[src/rtl/chirp_inc_gen.sv]
// chirp_inc_gen: per-sample phase-increment generator for the LoRa TX chain.
// Takes one symbol descriptor per handshake. For that symbol it emits the
// linear-chirp increment sequence, one increment per consumed sample. The
// output feeds the phase accumulator directly.
//
// state    | meaning
// ---------+----------------------------------------------------------
// ST_IDLE  | no symbol loaded; symReady high, incValid low
// ST_RUN   | presenting samples of the latched symbol; reload on last
module chirp_inc_gen #(
    parameter int PRECISION = 24,
    parameter int SCALE_2X  = 2 ** (PRECISION - 2),
    parameter int LOG2_OSR  = 2
) (
    input  logic                        clk,
    input  logic                        rst,
    input  logic                        sampleEn,
    input  logic                        symValid,
    output logic                        symReady,
    input  logic [11:0]                 symVal,
    input  logic [3:0]                  symSF,
    input  logic [1:0]                  symType,
    output logic                        incValid,
    output logic signed [PRECISION-1:0] phaseInc,
    output logic                        symStart,
    output logic                        symLast
);

    // One chip of bin offset is worth SCALE_2X >> (sf + LOG2_OSR). That is a
    // power of two, so the multiply reduces to a left shift by
    // SHIFT_BASE - sf.
    localparam int SHIFT_BASE = $clog2(SCALE_2X) - LOG2_OSR;
    localparam int SF_MIN     = 7;
    localparam int SF_MAX     = 12;

    typedef enum logic {
        ST_IDLE,
        ST_RUN
    } state_t;

    state_t                state_q, state_d;
    logic [11:0]           k_q, k_d;
    logic [LOG2_OSR-1:0]   ovs_q, ovs_d;
    logic [11:0]           chip_cnt_q, chip_cnt_d;
    logic [3:0]            sf_q, sf_d;
    logic [1:0]            type_q, type_d;

    logic [3:0]            sf_in;
    logic [11:0]           in_mask;
    logic [11:0]           cur_mask;
    logic [11:0]           last_chip;
    logic [12:0]           half_bin;
    logic signed [12:0]    bin_off;
    logic signed [PRECISION-1:0] off_ext;
    logic [5:0]            shamt;
    logic signed [PRECISION-1:0] up_inc;
    logic signed [PRECISION-1:0] chirp_inc;
    logic                  run;
    logic                  neg_chirp;
    logic                  last_sample;
    logic                  load;

    // Clamp the incoming SF and build the bin masks and chip-count limit.
    always_comb begin
        if (symSF < 4'(SF_MIN)) begin
            sf_in = 4'(SF_MIN);
        end else if (symSF > 4'(SF_MAX)) begin
            sf_in = 4'(SF_MAX);
        end else begin
            sf_in = symSF;
        end
        in_mask  = 12'((13'd1 << sf_in) - 13'd1);
        cur_mask = 12'((13'd1 << sf_q) - 13'd1);
        // The quarter downchirp runs a quarter of the chips of a full symbol.
        if (type_q == 2'd2) begin
            last_chip = 12'((13'd1 << (sf_q - 4'd2)) - 13'd1);
        end else begin
            last_chip = cur_mask;
        end
    end

    // Bin offset times the step, done as a shift; negated for down/quarter chirps.
    always_comb begin
        half_bin  = 13'd1 << (sf_q - 4'd1);
        bin_off   = $signed({1'b0, k_q}) - $signed(half_bin);
        off_ext   = {{(PRECISION - 13){bin_off[12]}}, bin_off};
        shamt     = 6'(SHIFT_BASE) - {2'b00, sf_q};
        up_inc    = off_ext <<< shamt;
        neg_chirp = (type_q == 2'd1) || (type_q == 2'd2);
        chirp_inc = neg_chirp ? -up_inc : up_inc;
    end

    // Output decode from the registered state.
    always_comb begin
        run         = (state_q == ST_RUN);
        last_sample = (chip_cnt_q == last_chip) && (ovs_q == '1);
        incValid    = run;
        phaseInc    = run ? chirp_inc : '0;
        symStart    = run && (chip_cnt_q == 12'd0) && (ovs_q == '0);
        symLast     = run && last_sample;
        symReady    = run ? (last_sample && sampleEn) : 1'b1;
    end

    // Next-state logic: accept, per-sample advance, reload or underflow to idle.
    always_comb begin
        state_d    = state_q;
        k_d        = k_q;
        ovs_d      = ovs_q;
        chip_cnt_d = chip_cnt_q;
        sf_d       = sf_q;
        type_d     = type_q;
        load       = 1'b0;

        case (state_q)
            ST_IDLE: begin
                if (symValid) begin
                    load    = 1'b1;
                    state_d = ST_RUN;
                end
            end
            ST_RUN: begin
                if (sampleEn) begin
                    if (last_sample) begin
                        if (symValid) begin
                            load = 1'b1;
                        end else begin
                            state_d = ST_IDLE;
                        end
                    end else begin
                        ovs_d = ovs_q + LOG2_OSR'(1);
                        if (ovs_q == '1) begin
                            k_d        = (k_q + 12'd1) & cur_mask;
                            chip_cnt_d = chip_cnt_q + 12'd1;
                        end
                    end
                end
            end
            default: begin
                state_d = ST_IDLE;
            end
        endcase

        if (load) begin
            k_d        = symVal & in_mask;
            ovs_d      = '0;
            chip_cnt_d = 12'd0;
            sf_d       = sf_in;
            type_d     = symType;
        end
    end

    // State registers; reset drops any symbol in flight.
    always_ff @(posedge clk) begin
        if (rst) begin
            state_q    <= ST_IDLE;
            k_q        <= 12'd0;
            ovs_q      <= '0;
            chip_cnt_q <= 12'd0;
            sf_q       <= 4'(SF_MIN);
            type_q     <= 2'd0;
        end else begin
            state_q    <= state_d;
            k_q        <= k_d;
            ovs_q      <= ovs_d;
            chip_cnt_q <= chip_cnt_d;
            sf_q       <= sf_d;
            type_q     <= type_d;
        end
    end

endmodule

[config.mk]
export PLATFORM = ihp-sg13g2
export DESIGN_NAME = chirp_inc_gen
export DESIGN_NICKNAME = d
export VERILOG_FILES = /design/src/rtl/chirp_inc_gen.sv
export SDC_FILE = /design/constraint.sdc
export NUM_CORES = 1
export LEC_CHECK = 0
export BUFFER_PORTS_ARGS = -buffer_cell sg13g2_buf_1
export CAP_MARGIN = 20
export CELL_PAD_IN_SITES_DETAIL_PLACEMENT = 0
export CELL_PAD_IN_SITES_GLOBAL_PLACEMENT = 1
export CORE_MARGIN = 20
export CORE_UTILIZATION = 52
export CTS_CLUSTER_SIZE = 5
export DETAILED_ROUTE_END_ITERATION = 8
export PLACE_DENSITY_LB_ADDON = 0.1
export SYNTH_ARGS = -nofsm -noshare
export SYNTH_HDL_FRONTEND = slang
export SYNTH_SLANG_ARGS = --single-unit
[constraint.sdc]
create_clock -name clk -period 4.9 [get_ports clk]
set_input_delay 0.49 -clock clk [delete_from_list [all_inputs] [get_ports clk]]
set_output_delay 0.49 -clock clk [all_outputs]
set_load 0.005 [all_outputs]
==> summary.txt, run 1 <==
Status -> completed
Flops & latches, synth -> 33
Initial Util -> 53.7%
Distinct cells, synth -> 40
Num CTS Buffers -> 9
Final Wtd Congestion -> 0.562
Min Hold Slack -> 0.338 ns
Root cell of the clock tree -> buf_8
Max-fanout violation count -> 0
PwrDens -> 91.4 mW/mm²
DRC viols -> 0
Die footprint -> 0.0368 mm²
Total power draw -> 1.13 mW
Sink count of the clock tree -> 33
I/O pin count -> 50
Tapcells -> 0
Slew headroom -> 78.0%
Drt wl/cell -> 29.5 µm
Syn Std Cell Area -> 0.0120 mm²
Area grow syn2layout -> 3.01%
Pin count of the biggest net entering global routing -> 9
Core ar. -> 0.0223 mm²
First-pass GRT wire length -> 52600 µm
Commonest cells after routing, fill and taps aside -> 145 x buf_1, 142 x nor2_1, 96 x nand2_1, 90 x a21oi_1, 90 x o21ai_1
Height of the die -> 192 µm
Synthesis Warnings -> 1
Initial DRC Count -> 812
Final setup TNS -> 0 ns
Dpl cell area -> 0.0121 mm²
Max FO, Critical Path -> 8
Share of post-route cells with drive strength above 1 -> 2.07%
H-tree levels -> 3
Hold Path Class -> flip-flop to flip-flop
Bufs on Longest Clock Path -> 2
Nature of the critical path endpoint -> primary output
Initial antenna violation count -> 0
Final wirelength -> 34200 µm
Max-cap viol count -> 0
Synth Area per Inst -> 11.0 µm²
Later-pin clock latency in the skew report -> 0.17 ns
WS Path Type -> flip-flop to primary output
Crit path arrival time -> 3.41 ns
Nets@finish -> 1176
Worst path required time -> 4.41 ns
Register area share after synthesis -> 13.5%
Slew at the pin closest to its max-slew limit -> 0.552 ns
Final hold vios -> 0
RSZ-0062 raised after global routing -> false
Commonest non-fill, non-tap cell in the layout -> buf_1
Post-CTS setup buffers -> 0
Hold Buf Count CTS -> 0
CTS-repair resized insts -> 0
Die Width -> 192 µm
Tcrit/Tclk final -> 79.6%
Mapped Cells -> 1087
Via count -> 8311
Min Tclk post-route -> 3.90 ns
Final slew viol count -> 0
ANT nets after route -> 0
CTS tree -> built
First-pass iteration count of the detailed router -> 5
Hpwl dp -> 28200 µm
Final setup vio count -> 0
Post-synth top flop -> dfrbpq_1
VDD IR max -> 1530 µV
GRT overflow -> 0
Vias in the first global route -> 7907
Startpoint types -> flip-flop
Via density -> 7.17
Port bufs -> 44
Standby leakage power -> 648 nW
ANT cells -> 0
Gr usage total -> 12.3%
Worst Hold Path Cells -> 2
Max Clock Freq -> 256 MHz
Row count -> 39
Worst clock skew -> 0.00208 ns
CTS clk-pin slew, worst paths -> 0.03 ns
R2R depth -> 18
Final Cell Area -> 0.0123 mm²
## power by group
group	switching (mW)	total, mW	internal (mW)
clock network	0.0820	0.221	0.139
logic	0.336	0.523	0.187
registers	0.00971	0.384	0.374
total	0.428	1.13	0.699
## worst paths after layout
path              slack, ns               endpoint             startpoint
setup / recovery        1.0           phaseInc[20]   sf_q[1]$_SDFFE_PP1P_
hold reg to reg        0.34  ovs_q[0]$_SDFFE_PP0P_  ovs_q[0]$_SDFFE_PP0P_
setup reg to reg       1.58   k_q[10]$_SDFFE_PP0P_   sf_q[0]$_SDFFE_PP1P_
hold / removal         0.34  ovs_q[0]$_SDFFE_PP0P_  ovs_q[0]$_SDFFE_PP0P_
## worst max-delay path, stage by stage, from the launching register on
cell and delay (ns):
dfrbpq_1 0.22, buf_1 0.14, buf_1 0.14, nor2_1 0.32, nand3_1 0.15, a221oi_1 0.24, buf_1 0.23, o21ai_1 0.23
a21o_1 0.24, a21oi_1 0.24, nor2_1 0.07, or3_1 0.15, a221oi_1 0.32, nor3_1 0.17, a21oi_1 0.11, mux2_1 0.18
buf_1 0.08
## final cells by class
| class | instances | area, µm² |
|---|---|---|
| multi-input cells | 899 | 8990 |
| inverters | 28 | 154 |
| fillers | 1417 | 9950 |
| flip-flops and latches | 33 | 1620 |
| clock buffers | 9 | 212 |
| tie cells | 38 | 276 |
| clock inverters | 7 | 38.1 |
| repair buffers | 145 | 1050 |
## sequential cells by signal, indices dropped and copies added, names as in the netlist
name / flops
type_q: 2
incValid: 1
ovs_q: 2
sf_q: 4
k_q: 12
chip_cnt_q: 12
## metrics by stage
| step | cells | utilization [%] | setup WS, ns |
|---|---|---|---|
| 2_1_floorplan | 1123 | - | 2.29 |
| 3_3_place_gp | 1143 | 54.2 | 1.28 |
| 3_5_place_dp | 1143 | 54.2 | 1.27 |
| 6_report | 1159 | 55.4 | 0.997 |
| 4_1_cts | 1159 | 55.4 | 1.05 |
| 5_1_grt | 1159 | 55.4 | 0.723 |
## Yosys cell counts, types with 32 or more instances
cell        n  area [µm²]
nor2_1    142        1030
a21oi_1    90         816
a221oi_1   44         639
nand2_1    96         697
buf_1      76         552
a22oi_1    34         369
a21o_1     33         419
o21ai_1    90         816
nand2b_1   32         290
nand3_1    54         490
xnor2_1    34         494
dfrbpq_1   33        1620
nor3_1     38         345
## routing by layer
layer   track usage, %  part of all wire [%]  wire length [µm]
Metal2            29.0                    45             15200
Metal3            20.7                    47             16200
Metal4           0.331                   7.6              2580
Metal5          0.0766                  0.45               153
## logic make-up (layout without fill, tap and decap cells)
group	count (synthesis)	after routing	share of synthesized area [%]
AOI/OAI and AO/OA	293	293	25.8
xor gates and xnor gates	45	45	5.45
buffers and inverters	153	189	11.3
DFF	33	33	13.5
muxes	29	29	4.39
other	2	38	0.121
and+or+nand+nor	532	532	39.4
Power figures use the tool's default switching activity.
==> inputs of run 2 (changes only) <==
--- a/config.mk
+++ b/config.mk
@@ -5,12 +5,13 @@
 export SDC_FILE = /design/constraint.sdc
 export NUM_CORES = 1
 export LEC_CHECK = 0
+export ABC_AREA = 1
 export BUFFER_PORTS_ARGS = -buffer_cell sg13g2_buf_1
 export CAP_MARGIN = 20
 export CELL_PAD_IN_SITES_DETAIL_PLACEMENT = 0
 export CELL_PAD_IN_SITES_GLOBAL_PLACEMENT = 1
 export CORE_MARGIN = 20
-export CORE_UTILIZATION = 52
+export CORE_UTILIZATION = 41
 export CTS_CLUSTER_SIZE = 5
 export DETAILED_ROUTE_END_ITERATION = 8
 export PLACE_DENSITY_LB_ADDON = 0.1
==> constraint.sdc (replaced) <==
create_clock -name clk -period 3.25 [get_ports clk]
set_input_delay 0.325 -clock clk [delete_from_list [all_inputs] [get_ports clk]]
set_output_delay 0.325 -clock clk [all_outputs]
set_load 0.005 [all_outputs]
==> run 2 against run 1 <==
Against the previous run:
- the run now ends with setup timing unresolved
- sequential share of layout area grew 5.6 points
- synthesized area shrank 40%
- routed wire length shrank 47%
- clock skew grew 0.0062 ns
- synthesized cell count shrank 37%
- clock-buffer cell count is the same
- register-to-register slack lost 1.4 ns
- highest routed layer unchanged
- largest cell class unchanged
- clock power is essentially flat
- via count shrank 41%
- first-iteration DRC count shrank 69%
- critical path depth grew 15
==> summary.txt, run 2 <==
Status -> complete, but fails checks
Failing checks -> setup timing
Via density -> 5.59
Distinct cells, synth -> 35
Commonest cells post-synth -> 102 x nand2_1, 91 x inv_1, 81 x nor2_1
Final setup vio count -> 7
H-tree levels -> 3
Max FO, Critical Path -> 5
Cell Count, Final, Fillers Out -> 870
Via count -> 4862
Drt wl/cell -> 20.8 µm
ANT nets after route -> 0
Worst clock skew -> 0.00831 ns
Initial Util -> 42.4%
Min Hold Slack -> 0.305 ns
Area leader, netlist -> dfrbpq_1
Inst Count DP -> 796
Final wirelength -> 18100 µm
Bufs on Longest Clock Path -> 2
Final slew viol count -> 0
Crit path top cell by count -> buf_1
Tcrit/Tclk final -> 107%
Port bufs -> 44
Area grow syn2layout -> 20.7%
Final Wtd Congestion -> 0.495
First-pass GRT wire length -> 28400 µm
GRT overflow -> 0
Max Clock Freq -> 288 MHz
First-pass iteration count of the detailed router -> 4
DRC viols -> 0
I/O pin count -> 50
Max-cap viol count -> 0
R2R depth -> 29
Xor and xnor area share after synthesis -> 5.45%
Post-synthesis mux area share -> 0%
Num CTS Buffers -> 9
CP max stage delay -> 0.22 ns
ANT cells -> 0
FF/Latch Area -> 0.00162 mm²
Commonest cells after routing, fill and taps aside -> 149 x buf_1, 99 x nand2_1, 95 x inv_1, 74 x nor2_1, 64 x a21oi_1
Standby leakage power -> 533 nW
Final hold vios -> 0
Initial DRC Count -> 249
Slew at the pin closest to its max-slew limit -> 0.377 ns
Hpwl dp -> 14700 µm
Worst Hold Path Cells -> 3
Core ar. -> 0.0170 mm²
CTS clk-pin slew, worst paths -> 0.04 ns
Combinational family with the most area after synthesis -> simple AND/OR/NAND/NOR gates
Commonest non-fill, non-tap cell in the layout -> buf_1
Critical-path top delay cell -> dfrbpq_2
Synth Area per Inst -> 10.6 µm²
Nets@finish -> 887
Compound-Gate Fraction of Synth Area -> 18.7%
Nature of the critical path endpoint -> primary output
Worst path required time -> 2.92 ns
Worst Slack Setup Final -> -0.226 ns
Root cell of the clock tree -> buf_4
DP Worst Slack -> -0.0707 ns
HP Start -> symVal[4]
VDD IR max -> 2340 µV
Most common cell in the netlist -> nand2_1
WS Path Type -> flip-flop to primary output
Pin count of the biggest net entering global routing -> 9
Flops & latches, synth -> 33
Fill cells -> 1109
Post-synth top flop -> dfrbpq_1
Hold Buf Count CTS -> 0
Die footprint -> 0.0297 mm²
CTS tree -> built
Max-fanout violation count -> 0
Ranking of synthesized cells by area -> dfrbpq_1 22%, nand2_1 10%, a21oi_1 8.4%, nor2_1 8.2%, nand3_1 7.1%
Worst r2r src -> sf_q[1]$_SDFFE_PP1P_
Vias in the first global route -> 4760
Initial antenna violation count -> 0
Tapcells -> 0
RSZ-0062 raised after global routing -> true
Mapped Cells -> 682
Syn Std Cell Area -> 0.00720 mm²
Slew headroom -> 85.0%
Share of post-route cells with drive strength above 1 -> 12.0%
Hold Path Class -> input port to flip-flop
Register area share after synthesis -> 22.5%
WHS Endpoint -> k_q[4]$_SDFFE_PP0P_
Multi-input logic area -> 0.00484 mm²
R2R setup slack -> 0.22 ns
Sink count of the clock tree -> 33
Height of the die -> 172 µm
Total power draw -> 1.34 mW
Startpoint types -> flip-flop
RR Endpoint -> chip_cnt_q[11]$_SDFFE_PP0P_
PwrDens -> 155 mW/mm²
Synthesis Warnings -> 1
Crit path arrival time -> 3.15 ns
Gr usage total -> 8.32%
Die Width -> 172 µm
Largest registers -> chip_cnt_q (12), k_q (12), sf_q (4)
Row count -> 34
Yosys top cell area share -> 22.5%
Simple-Gate Fraction of Synth Area -> 41.7%
Later-pin clock latency in the skew report -> 0.22 ns
Min Tclk post-route -> 3.48 ns
## run 2: cell count changes in the layout (fill, tap and decap cells not counted), sizes merged, moves of 19 or more
cell    previous run  this run
and2              29         4
inv               35       105
mux2              29         0
nand4             26         7
a21o              33         5
a22oi             34        10
o21ai             90        53
nand2             98       132
nor2             146        92
a21oi             92        70
nand2b            34        14
a221oi            44         3
## run 2: worst max path at each step
stage	from	endpoint	slack, ns	depth (start not counted)
final	sf_q[1]$_SDFFE_PP1P_	phaseInc[22]	-0.23	31
after global routing	sf_q[2]$_SDFFE_PP1P_	phaseInc[10]	-0.48	38
after CTS	sf_q[2]$_SDFFE_PP1P_	phaseInc[23]	-0.11	33
after detailed placement	sf_q[1]$_SDFFE_PP1P_	phaseInc[23]	-0.07	34
after global placement	sf_q[2]$_SDFFE_PP1P_	phaseInc[23]	-0.008	33
after floorplan	sf_q[2]$_SDFFE_PP1P_	phaseInc[23]	0.24	33
## run 2: where the power goes
part	switching, mW	internal, mW	total (mW)
clock network	0.112	0.108	0.220
registers	0.00907	0.564	0.573
logic	0.338	0.214	0.551
total	0.459	0.885	1.34
## run 2: timing repair
action                     CTS  global route
resized for setup           19            17
setup buffers               32            30
setup endpoints to repair    7            39
pin swaps                   11            20
## run 2: metal layers
metal	wire, µm	track usage, %	share of wire, %	up-vias
Metal1	-	-	-	2553
Metal2	9070	20.7	50	2148
Metal3	7740	12.7	43	155
Metal4	1270	0.836	7.0	6
Metal5	34	0	0.19	-
## run 2: final cells by class
type	instances	share of cell area [%]
clock buffers	9	1.50
clock inverters	7	0.439
inverters	98	6.47
multi-input cells	522	55.7
flip-flops and latches	33	18.7
tie cells	38	3.17
repair buffers	163	14.0
## run 2: cell families after synthesis
| family | after synthesis |
|---|---|
| compound gates | 141 |
| xor+xnor | 27 |
| buf+inv | 125 |
| flops | 33 |
| other cells | 2 |
| simple gates | 354 |
## run 2: through the flow
step           TNS [ns]  instance area, µm²  util [%]
2_1_floorplan         0                7460         -
3_3_place_gp   -0.00751                7950      46.9
3_5_place_dp     -0.135                7950      46.9
4_1_cts          -0.347                8420      49.6
5_1_grt           -3.86                8690      51.2
6_report          -1.12                8690      51.2
## run 2: critical path: cells and delay by family, from the launching register on
| family | cells | cell delay, ns |
|---|---|---|
| AO/OA/AOI/OAI | 3 | 0.31 |
| AND/OR/NAND/NOR | 18 | 1.65 |
| buffers and inverters | 10 | 0.79 |
| flip-flops | 1 | 0.22 |
